--- config.mk ---
export PLATFORM = asap7
export DESIGN_NAME = alu_issue_ctrl
export DESIGN_NICKNAME = d
export VERILOG_FILES = /design/src/rtl/alu_issue_ctrl.sv
export SDC_FILE = /design/constraint.sdc
export NUM_CORES = 1
export LEC_CHECK = 0
export ABC_CLOCK_PERIOD_IN_PS = 2440
export BUFFER_PORTS_ARGS = -buffer_cell BUFx4_ASAP7_75t_R
export CORE_AREA = 1 1 31.5 31.7
export CORNER = WC
export DETAILED_ROUTE_END_ITERATION = 10
export DIE_AREA = 0 0 32.5 32.7
export PLACE_DENSITY = 0.63
export SLEW_MARGIN = 20
export SYNTH_ARGS = -nofsm -noshare
export SYNTH_HDL_FRONTEND = slang
export SYNTH_SLANG_ARGS = --single-unit
export TNS_END_PERCENT = 20
--- constraint.sdc ---
# times in ps, capacitances in fF
create_clock -name clk -period 2440 [get_ports clk]
set_clock_uncertainty 5 [all_clocks]
set_input_delay 366 -clock clk [delete_from_list [all_inputs] [get_ports clk]]
set_output_delay 366 -clock clk [all_outputs]
set_load 5 [all_outputs]
--- src/rtl/alu_issue_ctrl.sv ---
// Issue stage for the 4-DSP complex ALU: instruction FIFO, opcode decode, operand skew, result tracking.
// Latency: opcode/config 1 cycle after push into an empty FIFO; operands OPERAND_SKEW later; res_valid ALU_LATENCY after issue.
// Backpressure: in_ready drops only when the FIFO is full; the ALU side never stalls, so one entry is popped every non-empty cycle.
module alu_issue_ctrl #(
  parameter int FIFO_DEPTH   = 4,
  parameter int OPERAND_SKEW = 2,
  parameter int ALU_LATENCY  = 7
) (
  input  logic                          clk,
  input  logic                          rst,
  input  logic                          in_valid,
  output logic                          in_ready,
  input  logic [2:0]                    in_opcode,
  input  logic [31:0]                   in_din_1,
  input  logic [31:0]                   in_din_2,
  input  logic [31:0]                   in_din_3,
  output logic [2:0]                    opcode,
  output logic [15:0]                   alumode,
  output logic [19:0]                   inmode,
  output logic [27:0]                   opmode,
  output logic [3:0]                    cea2,
  output logic [3:0]                    ceb2,
  output logic [3:0]                    usemult,
  output logic [31:0]                   din_1,
  output logic [31:0]                   din_2,
  output logic [31:0]                   din_3,
  output logic                          res_valid,
  output logic [2:0]                    res_opcode,
  output logic [$clog2(FIFO_DEPTH):0]   fifo_level
);

  localparam int PTR_W = $clog2(FIFO_DEPTH);
  localparam int LVL_W = PTR_W + 1;
  localparam int ENT_W = 3 + 3 * 32;

  // Per-DSP mode words: multiplier only, or multiplier plus the C port accumulate input.
  localparam logic [6:0] OPM_M    = 7'b0000101;
  localparam logic [6:0] OPM_CM   = 7'b0110101;
  localparam logic [3:0] ALU_ADD  = 4'b0000;
  localparam logic [3:0] ALU_ZSUB = 4'b0011;

  logic [ENT_W-1:0] mem [FIFO_DEPTH];
  logic [PTR_W-1:0] wr_ptr;
  logic [PTR_W-1:0] rd_ptr;
  logic [LVL_W-1:0] level;
  logic             push;
  logic             pop;
  logic [ENT_W-1:0] head;
  logic [2:0]       head_op;

  logic [2:0]       nxt_op;
  logic [15:0]      nxt_alumode;
  logic [27:0]      nxt_opmode;
  logic [3:0]       nxt_ce;
  logic [31:0]      nxt_d1;
  logic [31:0]      nxt_d2;
  logic [31:0]      nxt_d3;

  logic [31:0]      iss_d1;
  logic [31:0]      iss_d2;
  logic [31:0]      iss_d3;
  logic [95:0]      skew [OPERAND_SKEW];

  logic [ALU_LATENCY-1:0] vld_pipe;
  logic [2:0]             op_pipe [ALU_LATENCY];

  assign in_ready   = (level < LVL_W'(FIFO_DEPTH));
  assign push       = in_valid & in_ready;
  assign pop        = (level != '0);
  assign fifo_level = level;
  assign head       = mem[rd_ptr];
  assign head_op    = head[ENT_W-1 -: 3];
  // INMODE is zero for every supported operation.
  assign inmode     = '0;

  // FIFO storage; contents are don't-care until the level says otherwise, so no reset.
  always_ff @(posedge clk) begin
    if (push) mem[wr_ptr] <= {in_opcode, in_din_1, in_din_2, in_din_3};
  end

  // FIFO pointers and occupancy; pointers wrap naturally because the depth is a power of two.
  always_ff @(posedge clk or posedge rst) begin
    if (rst) begin
      wr_ptr <= '0;
      rd_ptr <= '0;
      level  <= '0;
    end else begin
      if (push) wr_ptr <= wr_ptr + 1'b1;
      if (pop)  rd_ptr <= rd_ptr + 1'b1;
      case ({push, pop})
        2'b10:   level <= level + 1'b1;
        2'b01:   level <= level - 1'b1;
        default: level <= level;
      endcase
    end
  end

  // Decode the FIFO head; an empty FIFO or a 0xx opcode both issue an all-zero NOP.
  always_comb begin
    nxt_op      = 3'b000;
    nxt_alumode = '0;
    nxt_opmode  = '0;
    nxt_ce      = 4'b0000;
    nxt_d1      = '0;
    nxt_d2      = '0;
    nxt_d3      = '0;
    if (pop && head_op[2]) begin
      nxt_op = head_op;
      nxt_ce = 4'b1111;
      nxt_d1 = head[95:64];
      nxt_d2 = head[63:32];
      nxt_d3 = head[31:0];
      case (head_op[1:0])
        2'b01: nxt_opmode = {OPM_CM, OPM_M, OPM_CM, OPM_M};
        2'b10: begin
          nxt_opmode  = {OPM_CM, OPM_M, OPM_CM, OPM_M};
          nxt_alumode = {ALU_ADD, ALU_ZSUB, ALU_ADD, ALU_ZSUB};
        end
        default: nxt_opmode = {4{OPM_M}};
      endcase
    end
  end

  // Issue register: opcode and config go to the ALU, operands enter the skew line.
  always_ff @(posedge clk or posedge rst) begin
    if (rst) begin
      opcode  <= 3'b000;
      alumode <= '0;
      opmode  <= '0;
      cea2    <= '0;
      ceb2    <= '0;
      usemult <= '0;
      iss_d1  <= '0;
      iss_d2  <= '0;
      iss_d3  <= '0;
    end else begin
      opcode  <= nxt_op;
      alumode <= nxt_alumode;
      opmode  <= nxt_opmode;
      cea2    <= nxt_ce;
      ceb2    <= nxt_ce;
      usemult <= nxt_ce;
      iss_d1  <= nxt_d1;
      iss_d2  <= nxt_d2;
      iss_d3  <= nxt_d3;
    end
  end

  // Operand skew line: OPERAND_SKEW stages after the issue register, one value per cycle.
  always_ff @(posedge clk or posedge rst) begin
    if (rst) begin
      for (int i = 0; i < OPERAND_SKEW; i++) skew[i] <= '0;
    end else begin
      skew[0] <= {iss_d1, iss_d2, iss_d3};
      for (int i = 1; i < OPERAND_SKEW; i++) skew[i] <= skew[i-1];
    end
  end

  assign din_1 = skew[OPERAND_SKEW-1][95:64];
  assign din_2 = skew[OPERAND_SKEW-1][63:32];
  assign din_3 = skew[OPERAND_SKEW-1][31:0];

  // Result tracker: follows the issued opcode down the ALU pipeline; NOPs carry opcode 000 and no valid.
  always_ff @(posedge clk or posedge rst) begin
    if (rst) begin
      vld_pipe <= '0;
      for (int i = 0; i < ALU_LATENCY; i++) op_pipe[i] <= 3'b000;
    end else begin
      vld_pipe <= {vld_pipe[ALU_LATENCY-2:0], opcode[2]};
      op_pipe[0] <= opcode;
      for (int i = 1; i < ALU_LATENCY; i++) op_pipe[i] <= op_pipe[i-1];
    end
  end

  assign res_valid  = vld_pipe[ALU_LATENCY-1];
  assign res_opcode = op_pipe[ALU_LATENCY-1];

endmodule

==> results.tsv, run 1 <==
stage	metric	value	unit
critical_path	arrival	884	ps
synthesis	synth_area_per_cell	0.143	um^2
grt	grt_pass1_wl	11200	um
finish	fillers	4513	
sta	finalHoldViolations	0	
cts	cts_setup_buffers	0	
cts	insertion_delay	140	ps
critical_path	ff2ff_path_depth	7	
critical_path	end_kind	flip-flop	
sta	setup_viol_count_final	0	
sta	fin_tns_setup	0	ps
critical_path	crit_required	2535	ps
route	wl_m3	3470	um
placement	port_buffers	236	
route	dr_wl_m4	506	um
grt	grt_pass1_vias	22200	
floorplan	fp.dieW	32.5	um
floorplan	dieArea	0.00106	mm^2
worst_hold_path	whs_endpoint	skew[127]	
sta	worst_hold_slack	47.6	ps
critical_path	reg2reg_to	iss_d2[0]	
cts	root_buffer	BUFx8	
sta	period_needed	788	ps
cts	post_cts_resized	0	
floorplan	start_util	44.5	%
pwr	ir_drop	0.769	mV
cts	clkTransAtPathRegs	25	ps
floorplan	core-area	929	um^2
synthesis	ys_warn_count	1	
route	routed_wirelength	7040	um
grt	grt-ovfl-total	0	
route	drt.antenna.violating_nets	0	
route	vias	23000	
worst_hold_path	min-delay-start	iss_d3[31]	
synthesis	synth_cell_type_count	27	
placement	gp_congestion	0.545	
route	wl_per_cell	1.98	um
run	max_cap_viol_count	0	
synthesis	ys_seq_area_share	57.4	%
placement	dp_hpwl	4360	um
floorplan	ioPinCount	285	
placement	place_area	435	um^2
sta	rsz0062_at_grt	false	
cts	postCtsHoldBufs	0	
critical_path	worst-path-max-fanout	56	
sta	slew_viol_final	0	
cts	cts_sinks	717	
finish	layout-drive-gt1-share	20.7	%
finish	finalInstanceArea	459	um^2
grt	grt_usage	7.91	%
floorplan	die_y	32.7	um
floorplan	rows	113	
critical_path	critPathKind	reg2reg	
finish	synthToLayoutAreaGrowth	11.0	%
cts	htreeDepth	2	
route	via_per_inst	6.46	
critical_path	r2r_slack	1652	ps
cts	tritoncts	built	
finish	nNetsFinal	3348	
synthesis	syn_area	413	um^2
grt	grt_max_degree	97	
worst_hold_path	whs_path_depth	1	
finish	diodes	0	
cts	clockBufferDepth	3	
critical_path	r2r_start	rd_ptr[1]	
route	drc_errors	0	
sta	fin_crit_sh	32.3	%
pwr	p_per_area	2650	mW/mm^2
pwr	power.leakage	4790	nW
status	status	completed	
route	wirelength_m2	2760	um
route	dr.max_layer_used	M5	
critical_path	worstSetupStartpointType	flip-flop	
sta	tightest_slew	271	ps
cts	numCtsBuffers	41	
route	firstDrtPassIters	4	
synthesis	synth-seq-cells	717	
synthesis	synth_cells	2888	
worst_hold_path	hold_path.class	reg2reg	
synthesis	synth_flop_cell	DFFHQNx1	
sta	max_slew_margin	15.4	%
route	drt_iter0_markers	678	
sta	max_freq	1.27	GHz
synthesis	synthArstFlopShare	44.8	%
stage by stage:
step	instances	setup WS (ps)	total power [mW]	util, %
final	3562	1652	1.22	49.4
after global routing	3562	1609	1.26	49.4
after CTS	3544	1634	1.21	48.8
after detailed placement	3468	1569	1.01	46.8
after global placement	3462	1458	0.997	46.7
after floorplan	3255	502	0.964	-
cell families (layout without fill, tap and decap cells):
group           count (synthesis)  count (layout)  share of synthesized area (%)
xor+xnor                        3               3                          0.116
simple gates                  608             608                           12.9
buf+inv                       858             882                           12.9
compound gates                700             700                           16.7
other cells                     2             369                         0.0212
flops                         717             717                           57.4
layer usage:
layer	track usage (%)	vias up
M1	-	9099
M2	17.8	12800
M3	16.7	911
M4	1.85	227
M5	2.26	0
M6	0	0
M7	0	-
Yosys cell counts (18+ instances only):
| cell type | number | area share (%) |
|---|---|---|
| DFFASRHQNx1 | 321 | 29 |
| INVx1 | 518 | 5.5 |
| BUFx2 | 223 | 3.9 |
| BUFx6f | 18 | 0.63 |
| OA211x2 | 197 | 5.6 |
| NOR2x1 | 394 | 8.3 |
| DFFHQNx1 | 396 | 28 |
| AO21x1 | 390 | 8.3 |
| NAND2x1 | 200 | 4.2 |
| OA21x2 | 103 | 2.5 |
| BUFx3 | 77 | 1.6 |
| BUFx12f | 18 | 1.1 |
worst max path at each step:
stage | start | to | slack, ps | cells after the start
floorplan | rst | alumode[8] | 502 | 1
global placement | in_valid | mem[2][55] | 1458 | 6
detailed placement | in_valid | mem[2][58] | 1569 | 7
CTS | rd_ptr[1] | iss_d3[27] | 1634 | 5
global route | rd_ptr[1] | iss_d2[0] | 1609 | 7
finish | rd_ptr[1] | iss_d2[0] | 1652 | 7
flip-flops by register name, summed over array words and instances (netlist names), 2 cells and up:
register	cells
iss_d3	32
iss_d1	32
vld_pipe	6
opcode	2
wr_ptr	2
rd_ptr	2
fifo_level	3
op_pipe	12
din_3	32
iss_d2	32
din_1	32
din_2	32
mem	396
skew	96
res_opcode	3
final cells by class:
class / instances / area [um^2] / share of cell area (%)
flip-flops and latches: 717 / 237 / 51.7
multi-input cells: 1311 / 123 / 26.8
repair buffers: 286 / 33.4 / 7.29
inverters: 520 / 22.9 / 4.98
clock buffers: 65 / 16.7 / 3.65
tie cells: 369 / 16.1 / 3.52
well taps: 283 / 8.25 / 1.80
clock inverters: 11 / 1.34 / 0.292
power by group:
group,switching [mW],leakage (nW),internal [mW]
Combinational,0.226,2590,0.236
Clock,0.0936,377,0.114
Sequential,0.0729,1820,0.468
Total,0.393,4790,0.818
cell usage in the layout (no fill, tap or decap):
master,netlist,layout
INVx1,518,516
AND2x2,5,5
INVx5,0,1
OAI21x1,2,2
AOI211x1,1,1
AO211x2,2,2
INVx4,0,4
BUFx2,223,8
CKINVDCx14,0,1
OA21x2,103,103
TIELOx1,1,48
AOI22x1,1,1
BUFx8,0,8
BUFx24,0,2
NAND2x1,200,200
BUFx6f,18,9
BUFx3,77,1
OA211x2,197,197
DFFHQNx1,396,396
BUFx4,0,237
XNOR2x2,3,3
AO21x2,4,4
BUFx5,1,17
AO21x1,390,390
INVx8,0,1
AND3x1,2,2
NOR2x1,394,394
BUFx4f,1,6
INVx2,2,3
INVx3,0,3
INVx6,0,2
TIEHIx1,1,321
BUFx10,0,10
DFFASRHQNx1,321,321
AND4x1,4,4
OR4x1,3,3
BUFx16f,0,53
critical path, stage by stage, from the launching register on:
cell	delay, ps
DFFASRHQNx1	174
BUFx5	122
OA211x2	71
OA21x2	123
BUFx2	98
BUFx10	59
BUFx6f	37
OA21x2	37
No activity file was read; power rests on OpenSTA's default activity.
==> run 2, diff against run 1 <==
--- a/config.mk
+++ b/config.mk
@@ -5,7 +5,7 @@
 export SDC_FILE = /design/constraint.sdc
 export NUM_CORES = 1
 export LEC_CHECK = 0
-export ABC_CLOCK_PERIOD_IN_PS = 2440
+export ABC_CLOCK_PERIOD_IN_PS = 753
 export BUFFER_PORTS_ARGS = -buffer_cell BUFx4_ASAP7_75t_R
 export CORE_AREA = 1 1 31.5 31.7
 export CORNER = WC
==> constraint.sdc (replaced) <==
# times in ps, capacitances in fF
create_clock -name clk -period 753 [get_ports clk]
set_clock_uncertainty 5 [all_clocks]
set_input_delay 112.95 -clock clk [delete_from_list [all_inputs] [get_ports clk]]
set_output_delay 112.95 -clock clk [all_outputs]
set_load 5 [all_outputs]
==> run 2 against run 1 <==
  * Maximum frequency grew 40%
  * Clock power increased to 3.2 times the previous value
  * Sequential share of layout area increased by 0.40 points
==> results.tsv, run 2 (synthesis gave the netlist of run 1 again) <==
stage	metric	value	unit
sta	slew_viol_final	0	
placement	post-place-ws	212	ps
cts	post_cts_resized	0	
critical_path	arrival	655	ps
finish	fin_util	49.0	%
sta	rsz0062_at_grt	false	
cts	clkTransAtPathRegs	26	ps
critical_path	cp_num_cells	7	
finish	seq_area	237	um^2
sta	setup_ws	191	ps
worst_hold_path	hold_path.class	in2reg	
sta	tightest_slew	231	ps
pwr	power.leakage	4630	nW
route	drt_iter0_markers	511	
pwr	ir_drop	3.00	mV
finish	layout-drive-gt1-share	20.6	%
route	wl_per_cell	2.02	um
finish	largest_reg_flops	396	
run	max_cap_viol_count	0	
grt	grt_pass1_vias	21700	
grt	grt_max_degree	99	
critical_path	reg2reg_to	iss_d2[5]	
sta	fin_crit_sh	74.6	%
route	routed_wirelength	7190	um
floorplan	rows	113	
placement	port_buffers	236	
route	drt.antenna.violating_nets	0	
cts	htreeDepth	2	
floorplan	start_util	44.5	%
sta	max_freq	1.78	GHz
floorplan	ioPinCount	285	
critical_path	cp_cell_sequence	BUFx5 > BUFx5 > BUFx16f > BUFx16f > NAND2x1 > OA211x2 > OA21x2	
sta	period_needed	562	ps
critical_path	crit_required	846	ps
finish	layout_commonest_cell	INVx1	
critical_path	path_buf_inv	4	
cts	cts_sinks	717	
cts	root_buffer	BUFx8	
route	vias	22900	
critical_path	worst-path-max-fanout	42	
finish	diodes	0	
grt	grt_pass1_wl	11300	um
pwr	p_total	3.90	mW
route	firstDrtPassIters	4	
floorplan	dieArea	0.00106	mm^2
status	status	completed	
critical_path	end_kind	flip-flop	
critical_path	critPathKind	reg2reg	
finish	multiInputGateArea	123	um^2
sta	setup_viol_count_final	0	
grt	grt-ovfl-total	0	
cts	numCtsBuffers	41	
placement	dp_hpwl	4460	um
sta	max_slew_margin	27.9	%
finish	regMostFlops	mem	
route	drc_errors	0	
cts	tritoncts	built	
route	via_per_inst	6.42	
sta	worst_hold_slack	15.9	ps
grt	grt_usage	8.05	%
pwr	p_per_area	8570	mW/mm^2
finish	top_regs	mem (396), skew (96)	
sta	fin_tns_setup	0	ps
floorplan	fp.dieW	32.5	um
finish	nNetsFinal	3345	
critical_path	cp_top_family	buffers and inverters	
critical_path	ff2ff_path_depth	7	
critical_path	endpoint	iss_d2[5]	
floorplan	die_y	32.7	um
finish	synthToLayoutAreaGrowth	10.1	%
critical_path	worstSetupStartpointType	flip-flop	
cts	clockBufferDepth	3	
finish	fillers	4592	
sta	finalHoldViolations	0	
critical_path	r2r_start	rd_ptr[0]	
floorplan	core-area	929	um^2
cts	insertion_delay	139	ps
finish	final_cell_mix	INVx1, DFFHQNx1, NOR2x1, AO21x1	
critical_path	critPathLaunch	rd_ptr[0]	
critical_path	max_stage_delay	154	ps
placement	gp_congestion	0.549	
critical_path	r2r_slack	191	ps
critical_path	cp_slowest_cell	DFFASRHQNx1	
[run 2: cell count changes in the layout (fill, tap and decap cells not counted), sizes merged]
cell	delta
BUF	-7
INV	+3
[run 2: report_power, final]
group	total (mW)	internal [mW]	switching, mW	leakage (nW)
Sequential	1.75	1.52	0.236	1820
Clock	0.665	0.360	0.305	367
Combinational	1.48	0.748	0.730	2440
[run 2: layout make-up]
cell class / instances / area share (%)
clock buffer: 61 / 3.55
clock inverter: 14 / 0.330
inverter: 520 / 5.04
multi-input combinational: 1311 / 27.0
sequential: 717 / 52.1
tap: 283 / 1.81
tie: 369 / 3.55
timing repair buffer: 283 / 6.65
[run 2: what timing repair did]
action | CTS | global route
setup buffers | 0 | 0
endpoints found under the hold margin | 3 | 0
hold buffers | 1 | 0
[run 2: worst min-delay path by stage]
stage | startpoint | end | slack, ps | cells after the start
6_report | in_din_1[20] | mem[1][84] | 16 | 2
3_5_place_dp | skew[165] | din_1[5] | 63 | 1
3_3_place_gp | vld_pipe[2] | vld_pipe[3] | 62 | 1
2_1_floorplan | skew[160] | din_1[0] | 62 | 1
5_1_grt | in_din_2[28] | mem[1][60] | 2 | 2
4_1_cts | in_din_3[12] | mem[2][12] | 6 | 2
[run 2: metal layers]
layer / global-route usage, % / wire length [um]
M3: 16.5 / 3480
M2: 18.4 / 2840
M5: 2.39 / 318
M6: 0 / 0
M7: 0 / 0
M4: 2.21 / 556
[run 2: metrics by stage]
| stage | std cells | instance area [um^2] |
|---|---|---|
| finish | 3558 | 455 |
| global route | 3558 | 455 |
| floorplan | 3255 | 429 |
| global placement | 3474 | 435 |
| CTS | 3552 | 453 |
| detailed placement | 3476 | 436 |
[run 2: worst register-to-register path, stage by stage (launching register included)]
cell	delay, ps
DFFASRHQNx1	154
BUFx5	90
BUFx5	62
BUFx16f	39
BUFx16f	69
NAND2x1	33
OA211x2	41
OA21x2	32
==> run 3, diff against run 2 <==
--- a/config.mk
+++ b/config.mk
@@ -5,12 +5,13 @@
 export SDC_FILE = /design/constraint.sdc
 export NUM_CORES = 1
 export LEC_CHECK = 0
-export ABC_CLOCK_PERIOD_IN_PS = 753
+export ABC_AREA = 1
+export ABC_CLOCK_PERIOD_IN_PS = 580
 export BUFFER_PORTS_ARGS = -buffer_cell BUFx4_ASAP7_75t_R
-export CORE_AREA = 1 1 31.5 31.7
+export CORE_AREA = 1 1 31.3 31.5
 export CORNER = WC
 export DETAILED_ROUTE_END_ITERATION = 10
-export DIE_AREA = 0 0 32.5 32.7
+export DIE_AREA = 0 0 32.3 32.5
 export PLACE_DENSITY = 0.63
 export SLEW_MARGIN = 20
 export SYNTH_ARGS = -nofsm -noshare
==> constraint.sdc (replaced) <==
# times in ps, capacitances in fF
create_clock -name clk -period 580 [get_ports clk]
set_clock_uncertainty 5 [all_clocks]
set_input_delay 87 -clock clk [delete_from_list [all_inputs] [get_ports clk]]
set_output_delay 87 -clock clk [all_outputs]
set_load 5 [all_outputs]
==> run 3 against run 2 <==
  * Clock power increased by 30%
  * Total power increased by 30%
  * Largest cell class unchanged
  * Critical path depth decreased by 5
  * Count of clock-buffer cells in the layout increased by 2
  * Flip-flop and latch count unchanged
  * Largest power group unchanged
  * Die area decreased by 1.2%
  * Setup slack got worse by 110 ps
==> results.tsv, run 3 <==
stage	metric	value	unit
cts	tritoncts	built	
synthesis	synth_most_common_cell	NAND2x1	
route	drt_iter0_markers	388	
finish	multiInputGateArea	129	um^2
sta	tightest_slew	218	ps
synthesis	synth-seq-cells	717	
synthesis	yosysTopAreaCellShare	29.8	%
floorplan	core-area	914	um^2
floorplan	fp.dieW	32.3	um
synthesis	synth_area_per_cell	0.151	um^2
route	via_per_inst	6.63	
pwr	ir_drop	3.61	mV
status	status	completed	
sta	period_needed	502	ps
synthesis	synth_compound_area_share	22.3	%
synthesis	synth_cell_type_count	27	
pwr	power.leakage	4700	nW
route	vias	23100	
finish	final_cell_mix	NAND2x1, DFFHQNx1, AO21x1, INVx1	
route	drc_errors	0	
critical_path	path_buf_inv	2	
floorplan	rows	112	
critical_path	end_kind	output pin	
cts	root_buffer	BUFx8	
critical_path	cp_top_family	buffers and inverters	
sta	worst_hold_slack	16.3	ps
critical_path	arrival	410	ps
sta	fin_tns_setup	0	ps
synthesis	netlist_top_cells_count	NAND2x1, DFFHQNx1, AO21x1	
critical_path	cp_cell_sequence	INVx1 > BUFx4	
floorplan	start_util	44.7	%
finish	layout_commonest_cell	NAND2x1	
placement	dp_hpwl	4700	um
route	wl_per_cell	2.09	um
finish	largest_reg_flops	396	
cts	clockBufferDepth	3	
finish	top_regs	mem (396), skew (96)	
synthesis	ys_warn_count	1	
cts	post_cts_resized	0	
critical_path	max_stage_delay	94	ps
sta	finalHoldViolations	0	
pwr	p_int	3.36	mW
floorplan	ioPinCount	285	
finish	layout-drive-gt1-share	18.1	%
grt	grt_pass1_wl	11600	um
synthesis	synth-adder-area-share	0	%
synthesis	synth_xor_area_share	0.118	%
finish	nNetsFinal	3271	
pwr	swShare	33.9	%
finish	diodes	0	
cts	cts_sinks	717	
finish	seq_area	237	um^2
cts	numCtsBuffers	40	
grt	grt-ovfl-total	0	
grt	grt_usage	8.37	%
sta	max_slew_margin	31.9	%
cts	htreeDepth	2	
floorplan	dieArea	0.00105	mm^2
route	firstDrtPassIters	4	
pwr	p_clk_share	17.0	%
run	max_cap_viol_count	0	
finish	fillers	4432	
synthesis	synth_comb_area_leader	compound AO/OA/AOI/OAI gates	
placement	gp_congestion	0.547	
synthesis	synth_flop_cell	DFFHQNx1	
worst_hold_path	hold_path.class	in2reg	
critical_path	critPathKind	reg2out	
cts	insertion_delay	141	ps
sta	slew_viol_final	0	
grt	grt_pass1_vias	22300	
sta	fin_crit_sh	86.5	%
critical_path	worst-path-max-fanout	22	
grt	grt_max_degree	95	
sta	rsz0062_at_grt	false	
synthesis	synthArstFlopShare	44.8	%
critical_path	crit_required	488	ps
route	drt.antenna.violating_nets	0	
synthesis	synth_cells	2702	
cts	clkTransAtPathRegs	25	ps
synthesis	ys_seq_area_share	58.0	%
pwr	p_sw	1.72	mW
synthesis	syn_area	409	um^2
floorplan	die_y	32.5	um
synthesis	synthTopCellsByArea	DFFASRHQNx1, DFFHQNx1, OAI21x1	
critical_path	cp_slowest_cell	INVx1	
pwr	p_per_area	11000	mW/mm^2
pwr	comb_power_share	36.7	%
pwr	seq_power_share	46.3	%
synthesis	synthSimpleGateAreaFrac	9.15	%
critical_path	worstSetupStartpointType	flip-flop	
synthesis	synth_area_leader_cell	DFFASRHQNx1	
sta	setup_viol_count_final	0	
route	routed_wirelength	7280	um
sta	max_freq	1.99	GHz
finish	regMostFlops	mem	
placement	port_buffers	236	
finish	synthToLayoutAreaGrowth	12.6	%
-- run 3: timing repair --
action                                 4_1_cts  5_1_grt
hold buffers                               101        1
setup buffers                                0        0
endpoints found under the hold margin      456        1
-- run 3: logic make-up after synthesis --
logic type	after synthesis
flops	717
xor+xnor	3
buf+inv	664
simple gates	427
other cells	2
compound gates	889
-- run 3: power groups by stage --
stage | Clock (mW) | Sequential, mW | Combinational (mW)
6_report | 0.862 | 2.36 | 1.87
5_1_grt | 0.909 | 2.39 | 1.97
4_1_cts | 0.875 | 2.36 | 1.88
3_5_place_dp | 0 | 2.39 | 1.87
3_3_place_gp | 0 | 2.38 | 1.85
2_1_floorplan | 0 | 2.35 | 1.67
-- run 3: routing by layer --
metal	wire length, um	track usage [%]	vias up
M7	0	0	-
M6	0	0	0
M5	256	1.91	2
M4	545	1.97	242
M3	3790	18.2	975
M2	2680	18.7	12900
M1	-	-	8932
-- run 3: worst paths after layout --
kind	start	to	slack [ps]	cells after the start
worst min-delay path	in_din_3[15]	mem[1][15]	16	4
min in group asynchronous	rst	op_pipe[6]	34	4
worst min register to register	skew[165]	din_1[5]	51	1
worst max register to register	fifo_level[2]	mem[1][45]	90	7
worst max-delay path	usemult[2]	cea2[1]	78	2
max in group asynchronous	rst	din_2[19]	349	5
-- run 3: through the flow --
| stage | area, um^2 | setup WS [ps] | util [%] | instances | power (mW) |
|---|---|---|---|---|---|
| after detailed placement | 435 | 103 | 47.6 | 3304 | 4.26 |
| after global placement | 435 | 114 | 47.6 | 3304 | 4.23 |
| after global routing | 460 | 49.4 | 50.3 | 3481 | 5.27 |
| after CTS | 460 | 66.1 | 50.3 | 3478 | 5.12 |
| final | 460 | 78.4 | 50.3 | 3481 | 5.08 |
| after floorplan | 425 | 115 | - | 3069 | 4.01 |
-- run 3: area by class of cell --
class | count | area share [%]
repair buffers | 395 | 8.18
multi-input cells | 1319 | 28.0
clock buffers | 63 | 3.60
clock inverters | 10 | 0.200
well taps | 281 | 1.78
flip-flops and latches | 717 | 51.5
tie cells | 369 | 3.51
inverters | 327 | 3.18
-- run 3: worst register-to-register path: stages, from the launching register on --
cell and delay (ps):
DFFASRHQNx1 121, NAND2x2 41, INVx2 25, AND3x1 49, BUFx2 59, BUFx2 97
NAND2x1 40, OAI21x1 18
